$ cat src/rtl/fetch_pkg.sv
// -----------------------------------------------------------------------------
// fetch_pkg
// Shared types and constants for the instruction fetch unit.
//   ADDR_W / INST_W : address and instruction word widths
//   DEPTH           : instruction buffer depth (2 when FETCH_BUF2_EN is defined,
//                     otherwise 1)
//   CNT_W           : width of the buffer occupancy counter
//   fetch_state_e   : fetch FSM states
//   fetch_entry_t   : one buffered instruction with its address
// Build option: FETCH_BUF2_EN selects the two-entry buffer.
// -----------------------------------------------------------------------------
package fetch_pkg;

  localparam int ADDR_W = 16;
  localparam int INST_W = 16;

`ifdef FETCH_BUF2_EN
  localparam int DEPTH = 2;
`else
  localparam int DEPTH = 1;
`endif

  localparam int CNT_W = $clog2(DEPTH + 1);

  typedef enum logic [1:0] {
    ST_START = 2'd0,
    ST_REQ   = 2'd1,
    ST_WAIT  = 2'd2,
    ST_DROP  = 2'd3
  } fetch_state_e;

  typedef struct packed {
    logic [INST_W-1:0] data;
    logic [ADDR_W-1:0] pc;
  } fetch_entry_t;

  // Sequential fetch address; the natural 16-bit overflow gives the wrap.
  function automatic logic [ADDR_W-1:0] pc_advance(input logic [ADDR_W-1:0] cur_pc,
                                                   input logic [ADDR_W-1:0] inc);
    return cur_pc + inc;
  endfunction

endpackage

$ cat src/rtl/inst_fifo.sv
// -----------------------------------------------------------------------------
// inst_fifo
// Small in-order instruction buffer between fetch and decode. Entry 0 is
// always the head, so the head outputs come straight from registers.
// Ports:
//   clk, rst_n     : clock, asynchronous active-low reset
//   push_i         : write push_entry_i at the tail
//   push_entry_i   : instruction word + its address
//   pop_i          : remove the head entry
//   flush_i        : discard all entries (overrides push and pop)
//   count_o        : number of valid entries
//   head_data_o    : head instruction word
//   head_pc_o      : head instruction address
// Depth follows fetch_pkg::DEPTH (FETCH_BUF2_EN build option).
// -----------------------------------------------------------------------------
module inst_fifo
  import fetch_pkg::*;
(
  input  logic              clk,
  input  logic              rst_n,
  input  logic              push_i,
  input  fetch_entry_t      push_entry_i,
  input  logic              pop_i,
  input  logic              flush_i,
  output logic [CNT_W-1:0]  count_o,
  output logic [INST_W-1:0] head_data_o,
  output logic [ADDR_W-1:0] head_pc_o
);

  fetch_entry_t     ent_q [DEPTH];
  fetch_entry_t     ent_d [DEPTH];
  logic [CNT_W-1:0] count_q;
  logic [CNT_W-1:0] count_d;
  logic             do_pop_s;
  logic             do_push_s;
  logic [CNT_W-1:0] wr_idx_s;

  // Next buffer contents: shift on pop, then write the tail slot on push.
  always_comb begin
    for (int i = 0; i < DEPTH; i++) begin
      ent_d[i] = ent_q[i];
    end
    count_d   = count_q;
    do_pop_s  = pop_i && (count_q != {CNT_W{1'b0}});
    // A push into a full buffer is only legal when the head leaves this cycle.
    do_push_s = push_i && ((count_q < CNT_W'(DEPTH)) || do_pop_s);
    wr_idx_s  = do_pop_s ? (count_q - CNT_W'(1)) : count_q;

    if (flush_i) begin
      count_d = {CNT_W{1'b0}};
    end else begin
      for (int i = 0; i < DEPTH - 1; i++) begin
        ent_d[i] = do_pop_s ? ent_q[i+1] : ent_q[i];
      end
      for (int i = 0; i < DEPTH; i++) begin
        ent_d[i] = (do_push_s && (CNT_W'(i) == wr_idx_s)) ? push_entry_i : ent_d[i];
      end
      count_d = count_q + CNT_W'(do_push_s) - CNT_W'(do_pop_s);
    end
  end

  // Buffer storage and occupancy register.
  always_ff @(posedge clk or negedge rst_n) begin
    if (!rst_n) begin
      for (int i = 0; i < DEPTH; i++) begin
        ent_q[i] <= '{data: {INST_W{1'b0}}, pc: {ADDR_W{1'b0}}};
      end
      count_q <= {CNT_W{1'b0}};
    end else begin
      for (int i = 0; i < DEPTH; i++) begin
        ent_q[i] <= ent_d[i];
      end
      count_q <= count_d;
    end
  end

  assign count_o     = count_q;
  assign head_data_o = ent_q[0].data;
  assign head_pc_o   = ent_q[0].pc;

endmodule

$ cat src/rtl/fetch_unit.sv
// -----------------------------------------------------------------------------
// fetch_unit
// Instruction fetch stage: issues one outstanding request at a time to the
// instruction memory, buffers returned words for decode, and handles
// redirects (jumps) by flushing the buffer and discarding stale responses.
// Parameters:
//   RESET_PC : fetch address after reset
//   PC_INC   : address step per fetched word
// Ports:
//   clk, rst_n                    : clock, asynchronous active-low reset
//   jump_en, jump_addr            : redirect request and target
//   imem_req, imem_addr, imem_gnt : request handshake to instruction memory
//   imem_rvalid, imem_rdata       : in-order read response
//   inst_valid, inst_ready        : handshake to decode
//   inst, inst_pc                 : head instruction and its address
//   pc                            : next fetch address
// Build option: FETCH_BUF2_EN enables a two-entry buffer so the next fetch can
// be in flight while one instruction waits for decode.
// -----------------------------------------------------------------------------
module fetch_unit
  import fetch_pkg::*;
#(
  parameter logic [ADDR_W-1:0] RESET_PC = 16'h0000,
  parameter logic [ADDR_W-1:0] PC_INC   = 16'h0001
) (
  input  logic              clk,
  input  logic              rst_n,
  input  logic              jump_en,
  input  logic [ADDR_W-1:0] jump_addr,
  output logic              imem_req,
  output logic [ADDR_W-1:0] imem_addr,
  input  logic              imem_gnt,
  input  logic              imem_rvalid,
  input  logic [INST_W-1:0] imem_rdata,
  output logic              inst_valid,
  input  logic              inst_ready,
  output logic [INST_W-1:0] inst,
  output logic [ADDR_W-1:0] inst_pc,
  output logic [ADDR_W-1:0] pc
);

  fetch_state_e      state_q;
  fetch_state_e      state_d;
  logic [ADDR_W-1:0] pc_q;
  logic [ADDR_W-1:0] pc_d;
  logic [ADDR_W-1:0] req_pc_q;
  logic [ADDR_W-1:0] req_pc_d;

  logic [CNT_W-1:0]  fifo_count_s;
  logic              buf_free_s;
  logic              inst_valid_s;
  logic              imem_req_s;
  logic              grant_s;
  logic              push_s;
  logic              pop_s;
  logic              flush_s;
  fetch_entry_t      push_entry_s;

  // Occupancy is registered inside the buffer, so the request never depends
  // on this cycle's pop.
  assign buf_free_s   = (fifo_count_s < CNT_W'(DEPTH));
  assign inst_valid_s = (fifo_count_s != {CNT_W{1'b0}});

  // State, fetch address and in-flight request address registers.
  always_ff @(posedge clk or negedge rst_n) begin
    if (!rst_n) begin
      state_q  <= ST_START;
      pc_q     <= RESET_PC;
      req_pc_q <= {ADDR_W{1'b0}};
    end else begin
      state_q  <= state_d;
      pc_q     <= pc_d;
      req_pc_q <= req_pc_d;
    end
  end

  // Next-state logic of the fetch FSM.
  always_comb begin
    state_d = state_q;
    case (state_q)
      ST_START: begin
        // Any response arriving here belongs to a request abandoned by reset.
        state_d = ST_REQ;
      end
      ST_REQ: begin
        if (grant_s) begin
          // A jump in the grant cycle makes the just-issued fetch stale.
          state_d = jump_en ? ST_DROP : ST_WAIT;
        end else begin
          state_d = ST_REQ;
        end
      end
      ST_WAIT: begin
        if (imem_rvalid) begin
          state_d = ST_REQ;
        end else if (jump_en) begin
          state_d = ST_DROP;
        end else begin
          state_d = ST_WAIT;
        end
      end
      ST_DROP: begin
        if (imem_rvalid) begin
          state_d = ST_REQ;
        end else begin
          state_d = ST_DROP;
        end
      end
      default: begin
        state_d = ST_START;
      end
    endcase
  end

  // Output and datapath control of the fetch FSM.
  always_comb begin
    imem_req_s = 1'b0;
    push_s     = 1'b0;
    case (state_q)
      ST_REQ: begin
        imem_req_s = buf_free_s;
      end
      ST_WAIT: begin
        // A response racing a jump is stale and is dropped.
        push_s = imem_rvalid && !jump_en;
      end
      ST_START, ST_DROP: begin
        imem_req_s = 1'b0;
        push_s     = 1'b0;
      end
      default: begin
        imem_req_s = 1'b0;
        push_s     = 1'b0;
      end
    endcase

    grant_s = imem_req_s && imem_gnt;
    flush_s = jump_en;
    // Flush wins over a simultaneous pop.
    pop_s   = inst_valid_s && inst_ready && !jump_en;

    pc_d     = pc_q;
    req_pc_d = req_pc_q;
    if (jump_en) begin
      pc_d = jump_addr;
    end else if (grant_s) begin
      pc_d     = pc_advance(pc_q, PC_INC);
      req_pc_d = pc_q;
    end else begin
      pc_d     = pc_q;
      req_pc_d = req_pc_q;
    end
  end

  assign push_entry_s = '{data: imem_rdata, pc: req_pc_q};

  inst_fifo u_inst_fifo (
    .clk          (clk),
    .rst_n        (rst_n),
    .push_i       (push_s),
    .push_entry_i (push_entry_s),
    .pop_i        (pop_s),
    .flush_i      (flush_s),
    .count_o      (fifo_count_s),
    .head_data_o  (inst),
    .head_pc_o    (inst_pc)
  );

  assign imem_req   = imem_req_s;
  assign imem_addr  = pc_q;
  assign inst_valid = inst_valid_s;
  assign pc         = pc_q;

endmodule

$ cat config.mk
export PLATFORM = ihp-sg13g2
export DESIGN_NAME = fetch_unit
export DESIGN_NICKNAME = d
export VERILOG_FILES = /design/src/rtl/fetch_pkg.sv /design/src/rtl/inst_fifo.sv /design/src/rtl/fetch_unit.sv
export SDC_FILE = /design/constraint.sdc
export NUM_CORES = 1
export LEC_CHECK = 0
export ABC_AREA = 1
export ABC_CLOCK_PERIOD_IN_PS = 1400
export BUFFER_PORTS_ARGS = -buffer_cell sg13g2_buf_2
export CORE_MARGIN = 20
export CORE_UTILIZATION = 30
export CTS_BUF_LIST = sg13g2_buf_4 sg13g2_buf_8 sg13g2_buf_16
export CTS_CLUSTER_DIAMETER = 30
export DETAILED_ROUTE_END_ITERATION = 10
export GPL_ROUTABILITY_DRIVEN = 0
export SKIP_CTS_REPAIR_TIMING = 1
export SYNTH_ARGS = -nofsm -noshare
export SYNTH_HDL_FRONTEND = slang
export SYNTH_SLANG_ARGS = --single-unit
$ cat constraint.sdc
create_clock -name clk -period 1.4 [get_ports clk]
set_input_delay 0 -clock clk [delete_from_list [all_inputs] [get_ports clk]]
set_output_delay 0 -clock clk [all_outputs]
set_load 0.02 [all_outputs]
==> results of run 1 <==
Yosys cell counts, drive strengths merged:
master  instances  area [µm²]
nor3            6        76.2
nand3          10        90.7
buf            26         196
a22oi          13         141
nand4           1        10.9
nand3b          2        25.4
nand2b          4        36.3
o21ai          17         154
inv            16        88.9
a21oi          14         127
dfrbpq         67        3280
nor2           15         109
nand2          24         178
xnor2           5        72.6
nor2b           1        9.07
mux2           34         617
metrics by stage:
step | instances | setup slack, ns | setup TNS [ns]
after floorplan | 255 | -0.104 | -0.299
after global placement | 368 | 0.0816 | 0
after detailed placement | 368 | 0.0163 | 0
after CTS | 400 | -0.00126 | -0.00126
after global routing | 446 | -0.111 | -0.352
final | 446 | -0.0402 | -0.0534
per-layer routing:
metal | GRT usage | up-vias
Metal4 | 0 | 0
Metal5 | 0 | -
Metal2 | 0.120 | 1076
Metal1 | - | 1281
Metal3 | 0.0922 | 14
cell usage in the layout (no fill, tap or decap), drive strengths merged, types with 6 or more instances in the layout:
cell,count
o21ai,17
nand2,24
mux2,34
nor3,6
inv,31
dfrbpq,67
buf,164
dlygate4sd3,38
a22oi,13
nor2,15
nand3,10
a21oi,14
worst reg2reg max path, stage delays in order (launching register included):
cell and delay [ns]:
dfrbpq_2 0.20, nand2_2 0.07, nor3_2 0.11, nand4_1 0.16, nor3_2 0.16, nand3_1 0.16, nor3_2 0.18, buf_1 0.12
inv_2 0.04, nand2_2 0.03, nand3_1 0.06, nand2_1 0.04
flip-flops by register name, summed over array words and instances, names as in the netlist:
| register | flops |
|---|---|
| imem_addr | 16 |
| u_inst_fifo.count_o | 1 |
| u_inst_fifo.head_pc_o | 16 |
| req_pc_q | 16 |
| state_q | 2 |
| u_inst_fifo.head_data_o | 16 |
worst paths after layout:
check / slack (ns) / depth (start not counted) / end
min reg2reg: 0.29 / 2 / u_inst_fifo.head_pc_o[14]$_DFFE_PN0P_
min: 0.09 / 4 / imem_addr[5]$_DFFE_PN0P_
max reg2reg: -0.04 / 11 / imem_addr[13]$_DFFE_PN0P_
max: -0.04 / 11 / imem_addr[13]$_DFFE_PN0P_
min in group asynchronous: 0.12 / 2 / imem_addr[5]$_DFFE_PN0P_
max in group asynchronous: 0.77 / 4 / req_pc_q[15]$_DFFE_PN0P_
power by group:
group          total [mW]  switching [mW]  internal, mW
combinational        1.37           0.721         0.652
sequential           3.70           0.234          3.46
clock                2.48           0.701          1.77
total                7.55            1.66          5.89
area by class of cell:
class / count / share of cell area
Sequential cell: 67 / 0.423
Timing Repair Buffer: 185 / 0.246
Multi-Input combinational cell: 146 / 0.214
Clock buffer: 17 / 0.0951
Inverter: 16 / 0.0117
Clock inverter: 15 / 0.0105
cells by family after synthesis:
family                 count (synthesis)  synth area share
AND/OR/NAND/NOR                       63             0.103
multiplexers                          34             0.118
buffers and inverters                 42            0.0546
flip-flops                            67             0.629
XOR/XNOR                               5            0.0139
AO/OA/AOI/OAI                         44            0.0810
==> impl_summary.log, run 1 <==
INFO  metric run_status = finished, violations left
INFO  metric failing_checks = fanout limit, setup timing
INFO  metric tightest_slew = 0.326 ns
INFO  metric regArea = 3290 µm²
INFO  metric placed_area = 6260 µm²
INFO  metric clk_path_buf_depth = 2
INFO  metric core.rowCount = 34
INFO  metric critPathRequiredTime = 1.73 ns
INFO  metric detailed_place_hpwl = 9040 µm
INFO  metric achievable-frequency = 694 MHz
INFO  metric finalSetupViolCount = 2
INFO  metric whs = 0.0925 ns
INFO  metric wire_length_of_the_first_global_routing_pass = 16500 µm
INFO  metric metal4WireLength = 42 µm
INFO  metric clock_tree_from_tritoncts = built
INFO  metric maximum_capacitance_violations = 0
INFO  metric period_minus_slack = 1.44 ns
INFO  metric critical_path.top_delay_family = simple AND/OR/NAND/NOR gates
INFO  metric r2r_start = imem_addr[1]$_DFFE_PN0P_
INFO  metric total_count_of_hold_check_failures_in_the_final_report = 0
INFO  metric count_of_antenna_diodes_in_the_layout = 0
INFO  metric worst_setup_path_startpoint = imem_addr[1]$_DFFE_PN0P_
INFO  metric min_path_type = in2reg
INFO  metric multi_input_area = 1670 µm²
INFO  metric crit_path_start_kind = flop
INFO  metric area_growth = 49.2%
INFO  metric max_fanout_violation_count = 1
INFO  metric core = 16900 µm²
INFO  metric rsz0062_at_grt = true
INFO  metric synth_sequential_area_ratio = 0.629
INFO  metric fin_ws = -0.0402 ns
INFO  metric finalPower = 7.55 mW
INFO  metric cts_made_buffers = 17
INFO  metric dieHeight = 172 µm
INFO  metric drt_pre_antenna_iters = 4
INFO  metric syn_inst = 255
INFO  metric final.fill_count = 978
INFO  metric max_incr_delay_on_cp = 0.20 ns
INFO  metric detail_route.iter0.violations = 113
INFO  metric grt_overflow = 0
INFO  metric critPathMaxFanout = 4
INFO  metric final_core_utilization = 0.460
INFO  metric timing.final.crit_share = 1.03
INFO  metric static-leakage-power = 636 nW
INFO  metric num_tap_cells = 0
INFO  metric cp.arrival = 1.77 ns
INFO  metric crit_path_frequent_cell = nor3_2
INFO  metric total_routing_usage_reported_by_global_routing = 0.0523
INFO  metric postSynthRegisterBits = 67
INFO  metric number_of_antenna_violations_at_the_first_check_in_global_routing = 0
INFO  metric dr_wl_metal3 = 5470 µm
INFO  metric crit_chain = nand2_2, nor3_2, nand4_1, nor3_2, nand3_1, nor3_2, buf_1, inv_2, nand2_2, nand3_1, nand2_1
INFO  metric antenna_violating_nets_post_route = 0
INFO  metric cp_slowest_cell = dfrbpq_2
INFO  metric die_area = 29500 µm²
INFO  metric power.density_cell_area = 970 nW/µm²
INFO  metric routed-via-count = 2371
INFO  metric cts_root_buffer = buf_4
INFO  metric syn-cell-area = 5210 µm²
INFO  metric path_class = reg2reg
INFO  metric critical_path.n_buffers_inverters = 2
INFO  metric grt_start_max_net_pins = 17
INFO  metric clk_pin_slew_worst_paths = 0.03 ns
INFO  metric tritoncts_num_sinks = 67
INFO  metric end_kind = flop
INFO  metric launch_instance_of_the_worst_min_delay_path = jump_addr[5]
INFO  metric ir_drop = 12.0 mV
INFO  metric synth.distinct_cells = 20
INFO  metric clock-skew-final = 0.00482 ns
INFO  metric syn_area_per_cell = 20.4 µm²
INFO  metric synthesis.yosys.warnings = 1
INFO  metric route.final.wire_length = 11900 µm
INFO  metric layout-drive-gt1-share = 0.318
INFO  metric final-max-slew-violation-count = 0
INFO  metric viasPerCell = 5.32
INFO  metric fp.dieW = 172 µm
INFO  metric ctsHtreeMaxLevel = 4
INFO  metric routedLengthmetal2 = 6350 µm
INFO  metric clock_latency = 0.45 ns
INFO  metric wl_per_cell = 26.6 µm
INFO  metric first_global_vias = 2434
INFO  metric initial_utilization = 0.309
INFO  metric slew_headroom = 0.870
INFO  metric synth.net_count = 293
INFO  metric drc = 0
INFO  metric design.final.nets = 471
INFO  metric highest_layer = Metal4
INFO  metric top_level_ports = 104
INFO  metric final_cell_area = 7780 µm²
INFO  metric placement.io_buffers = 103
Note: power is estimated with default switching activity, not from simulation.
==> inputs of run 2 (changes only) <==
--- a/config.mk
+++ b/config.mk
@@ -6,7 +6,7 @@
 export NUM_CORES = 1
 export LEC_CHECK = 0
 export ABC_AREA = 1
-export ABC_CLOCK_PERIOD_IN_PS = 1400
+export ABC_CLOCK_PERIOD_IN_PS = 1800
 export BUFFER_PORTS_ARGS = -buffer_cell sg13g2_buf_2
 export CORE_MARGIN = 20
 export CORE_UTILIZATION = 30
==> constraint.sdc (replaced) <==
create_clock -name clk -period 1.8 [get_ports clk]
set_input_delay 0 -clock clk [delete_from_list [all_inputs] [get_ports clk]]
set_output_delay 0 -clock clk [all_outputs]
set_load 0.02 [all_outputs]
==> run 2 against run 1 <==
Net effect:
- the run ends with fanout limit unresolved
- wire length down 1.2%
- setup slack better by 0.18 ns
- critical path depth fell by 1
- clock-buffer cell count stayed put
- utilization fell by 0.68 points
- critical path type unchanged
- largest cell class unchanged
==> impl_summary.log, run 2 (synthesis results as in run 1) <==
INFO  metric final.fill_count = 967
INFO  metric tritoncts_num_sinks = 67
INFO  metric critical_path.n_buffers_inverters = 4
INFO  metric die_area = 29500 µm²
INFO  metric run_status = finished, violations left
INFO  metric design.final.nets = 461
INFO  metric top_level_ports = 104
INFO  metric period_minus_slack = 1.66 ns
INFO  metric initial_utilization = 0.309
INFO  metric final-max-slew-violation-count = 0
INFO  metric clk_pin_slew_worst_paths = 0.03 ns
INFO  metric final_core_utilization = 0.454
INFO  metric drc = 0
INFO  metric route.final.wire_length = 11700 µm
INFO  metric clock-skew-final = 0.00370 ns
INFO  metric viasPerCell = 5.31
INFO  metric layout-drive-gt1-share = 0.288
INFO  metric placement.io_buffers = 103
INFO  metric timing.final.crit_share = 0.922
INFO  metric power.density_cell_area = 761 nW/µm²
INFO  metric total_routing_usage_reported_by_global_routing = 0.0533
INFO  metric fp.dieW = 172 µm
INFO  metric num_tap_cells = 0
INFO  metric critical_path.top_delay_family = buffers and inverters
INFO  metric most-common-layout-cells = buf_2, dfrbpq_1, dlygate4sd3_1
INFO  metric antenna_violating_nets_post_route = 0
INFO  metric wl_per_cell = 27.0 µm
INFO  metric crit_chain = inv_1, nor3_1, nand2_1, nor2_1, inv_1, buf_1, nor2_1, a21oi_1, dlygate4sd3_1, nand2_1
INFO  metric setup_total_neg_slack = 0 ns
INFO  metric end_kind = flop
INFO  metric path_class = reg2reg
INFO  metric drt_pre_antenna_iters = 4
INFO  metric min_path_type = in2reg
INFO  metric count_of_antenna_diodes_in_the_layout = 0
INFO  metric routed-via-count = 2303
INFO  metric regArea = 3280 µm²
INFO  metric area_growth = 47.0%
INFO  metric layout_commonest_cell = buf_2
INFO  metric first_global_vias = 2387
INFO  metric wire_length_of_the_first_global_routing_pass = 16700 µm
INFO  metric maximum_capacitance_violations = 0
INFO  metric ir_drop = 8.52 mV
INFO  metric achievable-frequency = 603 MHz
INFO  metric clock_tree_from_tritoncts = built
INFO  metric max_incr_delay_on_cp = 0.40 ns
INFO  metric dieHeight = 172 µm
INFO  metric crit_path_start_kind = flop
INFO  metric cp_slowest_cell = dlygate4sd3_1
INFO  metric grt_overflow = 0
INFO  metric clk_path_buf_depth = 2
INFO  metric number_of_antenna_violations_at_the_first_check_in_global_routing = 0
INFO  metric static-leakage-power = 645 nW
INFO  metric cp.arrival = 2.00 ns
INFO  metric clock_latency = 0.46 ns
INFO  metric grt_start_max_net_pins = 17
INFO  metric critPathRequiredTime = 2.14 ns
INFO  metric max_fanout_violation_count = 1
INFO  metric cts_made_buffers = 17
INFO  metric detailed_place_hpwl = 8900 µm
INFO  metric core.rowCount = 34
INFO  metric failing_checks = fanout limit
INFO  metric detail_route.iter0.violations = 78
INFO  metric ctsHtreeMaxLevel = 4
INFO  metric multi_input_area = 1650 µm²
INFO  metric critPathMaxFanout = 8
INFO  metric core = 16900 µm²
INFO  metric cts_root_buffer = buf_4
INFO  metric slew_headroom = 0.869
INFO  metric finalSetupViolCount = 0
INFO  metric total_count_of_hold_check_failures_in_the_final_report = 0
INFO  metric tightest_slew = 0.330 ns
[run 2: cell types whose count changed in the layout (fill, tap and decap cells not counted), sizes merged]
cell / change
inv: -2
buf: -14
dlygate4sd3: +4
[run 2: cell type report]
type,count,area share
flip-flops and latches,67,0.428
inverters,16,0.0116
clock inverters,13,0.00923
clock buffers,17,0.0965
repair buffers,175,0.240
multi-input cells,146,0.215
[run 2: power by group]
part	internal [mW]	switching (mW)	total, mW
clock network	1.38	0.541	1.92
registers	2.69	0.188	2.88
logic	0.500	0.535	1.03
[run 2: per-layer routing]
layer,track usage,part of all wire,wire (µm),vias up
Metal2,0.125,0.53,6170,1019
Metal3,0.0916,0.47,5460,18
Metal5,0,0,0,-
Metal4,0,0.0073,85,0
Metal1,-,-,-,1266
[run 2: worst paths after layout]
path | start | slack [ns] | cells after the start | end
worst min register to register | u_inst_fifo.head_pc_o[15]$_DFFE_PN0P_ | 0.29 | 2 | u_inst_fifo.head_pc_o[15]$_DFFE_PN0P_
min in group asynchronous | rst_n | 0.15 | 2 | req_pc_q[8]$_DFFE_PN0P_
worst max-delay path | state_q[0]$_DFF_PN0_ | 0.14 | 10 | imem_addr[0]$_DFFE_PN0P_
max in group asynchronous | rst_n | 1.09 | 4 | imem_addr[1]$_DFFE_PN0P_
worst min-delay path | inst_ready | 0.008 | 5 | u_inst_fifo.head_pc_o[0]$_DFFE_PN0P_
worst max register to register | state_q[0]$_DFF_PN0_ | 0.14 | 10 | imem_addr[0]$_DFFE_PN0P_
[run 2: per-stage QoR]
step	hold slack [ns]	power, mW	area, µm²	setup WS [ns]	instances
global placement	0.171	3.89	6160	0.252	360
detailed placement	0.170	3.91	6160	0.190	360
floorplan	0.0970	3.43	5210	0.253	255
CTS	-0.301	5.85	6970	0.177	390
finish	0.00822	5.83	7670	0.141	434
global route	0.0591	6.08	7670	-0.00328	434
[run 2: worst reg2reg max path, delay by kind of cell (launching register included)]
kind / cells / stage delay (ns)
buffers and inverters: 4 / 0.72
AND/OR/NAND/NOR: 5 / 0.61
flip-flops: 1 / 0.19
AO/OA/AOI/OAI: 1 / 0.05
==> inputs of run 3 (changes only) <==
--- a/config.mk
+++ b/config.mk
@@ -6,15 +6,17 @@
 export NUM_CORES = 1
 export LEC_CHECK = 0
 export ABC_AREA = 1
-export ABC_CLOCK_PERIOD_IN_PS = 1800
+export ABC_CLOCK_PERIOD_IN_PS = 2000
 export BUFFER_PORTS_ARGS = -buffer_cell sg13g2_buf_2
 export CORE_MARGIN = 20
-export CORE_UTILIZATION = 30
+export CORE_UTILIZATION = 55
 export CTS_BUF_LIST = sg13g2_buf_4 sg13g2_buf_8 sg13g2_buf_16
 export CTS_CLUSTER_DIAMETER = 30
 export DETAILED_ROUTE_END_ITERATION = 10
 export GPL_ROUTABILITY_DRIVEN = 0
+export PLACE_DENSITY = 0.87
 export SKIP_CTS_REPAIR_TIMING = 1
+export SKIP_LAST_GASP = 1
 export SYNTH_ARGS = -nofsm -noshare
 export SYNTH_HDL_FRONTEND = slang
 export SYNTH_SLANG_ARGS = --single-unit
==> constraint.sdc (replaced) <==
create_clock -name clk -period 2 [get_ports clk]
set_input_delay 0 -clock clk [delete_from_list [all_inputs] [get_ports clk]]
set_output_delay 0 -clock clk [all_outputs]
set_load 0.02 [all_outputs]
==> run 3 against run 2 <==
Net effect:
- the run still ends with fanout limit unresolved
- via count grew 13%
- wire length increased by 14%
- design area is 0.71% lower
- sequential share of layout area rose by 0.31 points
- setup slack worse by 0.078 ns
- final cell count shrank 0.92%
- first-iteration DRC count increased to 3.0 times the previous value
- utilization grew 38 points
- largest cell class unchanged
==> impl_summary.log, run 3 (synthesis results as in run 1) <==
INFO  metric final-max-slew-violation-count = 0
INFO  metric whs = 0.0927 ns
INFO  metric routedLengthmetal2 = 7040 µm
INFO  metric cts_made_buffers = 17
INFO  metric crit_path_start_kind = flop
INFO  metric tritoncts_num_sinks = 67
INFO  metric clk_path_buf_depth = 2
INFO  metric final.fill_count = 277
INFO  metric critical_path.n_buffers_inverters = 0
INFO  metric drc = 0
INFO  metric failing_checks = fanout limit
INFO  metric clock_latency = 0.45 ns
INFO  metric wire_length_of_the_first_global_routing_pass = 17200 µm
INFO  metric cp_slowest_cell = dfrbpq_1
INFO  metric achievable-frequency = 516 MHz
INFO  metric min_path_type = in2reg
INFO  metric critical_path.top_delay_family = simple AND/OR/NAND/NOR gates
INFO  metric metal4WireLength = 667 µm
INFO  metric routed-via-count = 2594
INFO  metric placement.io_buffers = 103
INFO  metric first_global_vias = 2450
INFO  metric dr_wl_metal3 = 5650 µm
INFO  metric critPathMaxFanout = 6
INFO  metric wl_per_cell = 31.1 µm
INFO  metric count_of_antenna_diodes_in_the_layout = 0
INFO  metric hold-path-cell-count = 5
INFO  metric path_class = reg2reg
INFO  metric launch_instance_of_the_worst_min_delay_path = inst_ready
INFO  metric fp.dieW = 137 µm
INFO  metric clk_pin_slew_worst_paths = 0.04 ns
INFO  metric r2r_end = imem_addr[15]$_DFFE_PN0P_
INFO  metric power.density_cell_area = 698 nW/µm²
INFO  metric layout_commonest_cell = buf_2
INFO  metric run_status = finished, violations left
INFO  metric dieHeight = 137 µm
INFO  metric top_level_ports = 104
INFO  metric r2r_start = imem_addr[1]$_DFFE_PN0P_
INFO  metric slew_headroom = 0.871
INFO  metric total_count_of_hold_check_failures_in_the_final_report = 0
INFO  metric end_kind = flop
INFO  metric drt_pre_antenna_iters = 4
INFO  metric grt_start_max_net_pins = 17
INFO  metric max_incr_delay_on_cp = 0.27 ns
INFO  metric route.final.wire_length = 13400 µm
INFO  metric area_growth = 46.0%
INFO  metric period_minus_slack = 1.94 ns
INFO  metric num_tap_cells = 0
INFO  metric r2r_setup_slack = 0.06 ns
INFO  metric design.final.nets = 457
INFO  metric hold-path-endpoint = u_inst_fifo.head_pc_o[13]$_DFFE_PN0P_
INFO  metric core = 9160 µm²
INFO  metric ctsHtreeMaxLevel = 4
INFO  metric grt_overflow = 0
INFO  metric tightest_slew = 0.324 ns
INFO  metric most-common-layout-cells = buf_2, dfrbpq_1, dlygate4sd3_1
INFO  metric cp.arrival = 2.27 ns
INFO  metric critPathRequiredTime = 2.33 ns
INFO  metric detailed_place_hpwl = 8460 µm
INFO  metric initial_utilization = 0.569
INFO  metric die_area = 18900 µm²
INFO  metric r2r_cells = 9
INFO  metric ir_drop = 4.36 mV
INFO  metric antenna_violating_nets_post_route = 0
INFO  metric crit_chain = nand2_2, nor3_2, nand4_1, nor3_2, nand3_1, nor3_2, nand3_1, nand2b_1, nand3_1
INFO  metric finalSetupViolCount = 0
INFO  metric finalPower = 5.31 mW
INFO  metric clock-skew-final = 0.00499 ns
INFO  metric maximum_capacitance_violations = 0
INFO  metric viasPerCell = 6.03
INFO  metric max_fanout_violation_count = 1
INFO  metric cts_root_buffer = buf_4
INFO  metric final_core_utilization = 0.831
INFO  metric static-leakage-power = 182 nW
INFO  metric core.rowCount = 25
INFO  metric number_of_antenna_violations_at_the_first_check_in_global_routing = 0
INFO  metric timing.final.crit_share = 0.968
INFO  metric layout-drive-gt1-share = 0.293
INFO  metric clock_tree_from_tritoncts = built
INFO  metric detail_route.iter0.violations = 233
INFO  metric total_routing_usage_reported_by_global_routing = 0.0832
run 3: where the power goes:
group | internal [mW] | switching, mW | total (mW)
Combinational | 0.446 | 0.529 | 0.975
Clock | 1.24 | 0.487 | 1.73
Sequential | 2.42 | 0.191 | 2.61
run 3: per-layer routing:
layer	vias up	part of all wire	track usage
Metal1	1251	-	-
Metal2	1228	0.53	0.205
Metal3	115	0.42	0.134
Metal4	0	0.050	0.00222
Metal5	-	0	0
run 3: final cells by class:
type / instances / area [µm²] / area share
clock buffers: 17 / 740 / 0.0972
clock inverters: 13 / 70.8 / 0.00929
inverters: 16 / 88.9 / 0.0117
multi-input cells: 146 / 1650 / 0.216
flip-flops and latches: 67 / 3280 / 0.431
repair buffers: 171 / 1780 / 0.234
run 3: worst max-delay path by stage:
stage                             start                   endpoint  slack (ns)  cells past startpoint
2_1_floorplan  imem_addr[0]$_DFFE_PN0P_  imem_addr[15]$_DFFE_PN0P_        0.45                      9
3_3_place_gp   imem_addr[1]$_DFFE_PN0P_  imem_addr[14]$_DFFE_PN0P_        0.40                     10
5_1_grt        imem_addr[1]$_DFFE_PN0P_  imem_addr[15]$_DFFE_PN0P_       -0.11                      9
3_5_place_dp   imem_addr[0]$_DFFE_PN0P_  imem_addr[14]$_DFFE_PN0P_        0.18                      9
6_report       imem_addr[1]$_DFFE_PN0P_  imem_addr[15]$_DFFE_PN0P_        0.06                      9
4_1_cts        imem_addr[1]$_DFFE_PN0P_  imem_addr[15]$_DFFE_PN0P_        0.11                      9
run 3: stage by stage:
| stage | setup slack (ns) | instances | instance area [µm²] | TNS, ns |
|---|---|---|---|---|
| floorplan | 0.453 | 255 | 5210 | 0 |
| global placement | 0.398 | 357 | 6140 | 0 |
| detailed placement | 0.182 | 357 | 6140 | 0 |
| CTS | 0.114 | 387 | 6950 | 0 |
| global route | -0.106 | 430 | 7610 | -0.184 |
| finish | 0.0635 | 430 | 7610 | 0 |
run 3: worst reg2reg max path, stage delays in order (launching register included):
cell and delay, ns:
dfrbpq_1 0.27, nand2_2 0.11, nor3_2 0.20, nand4_1 0.27, nor3_2 0.20, nand3_1 0.22, nor3_2 0.19, nand3_1 0.18
nand2b_1 0.10, nand3_1 0.07
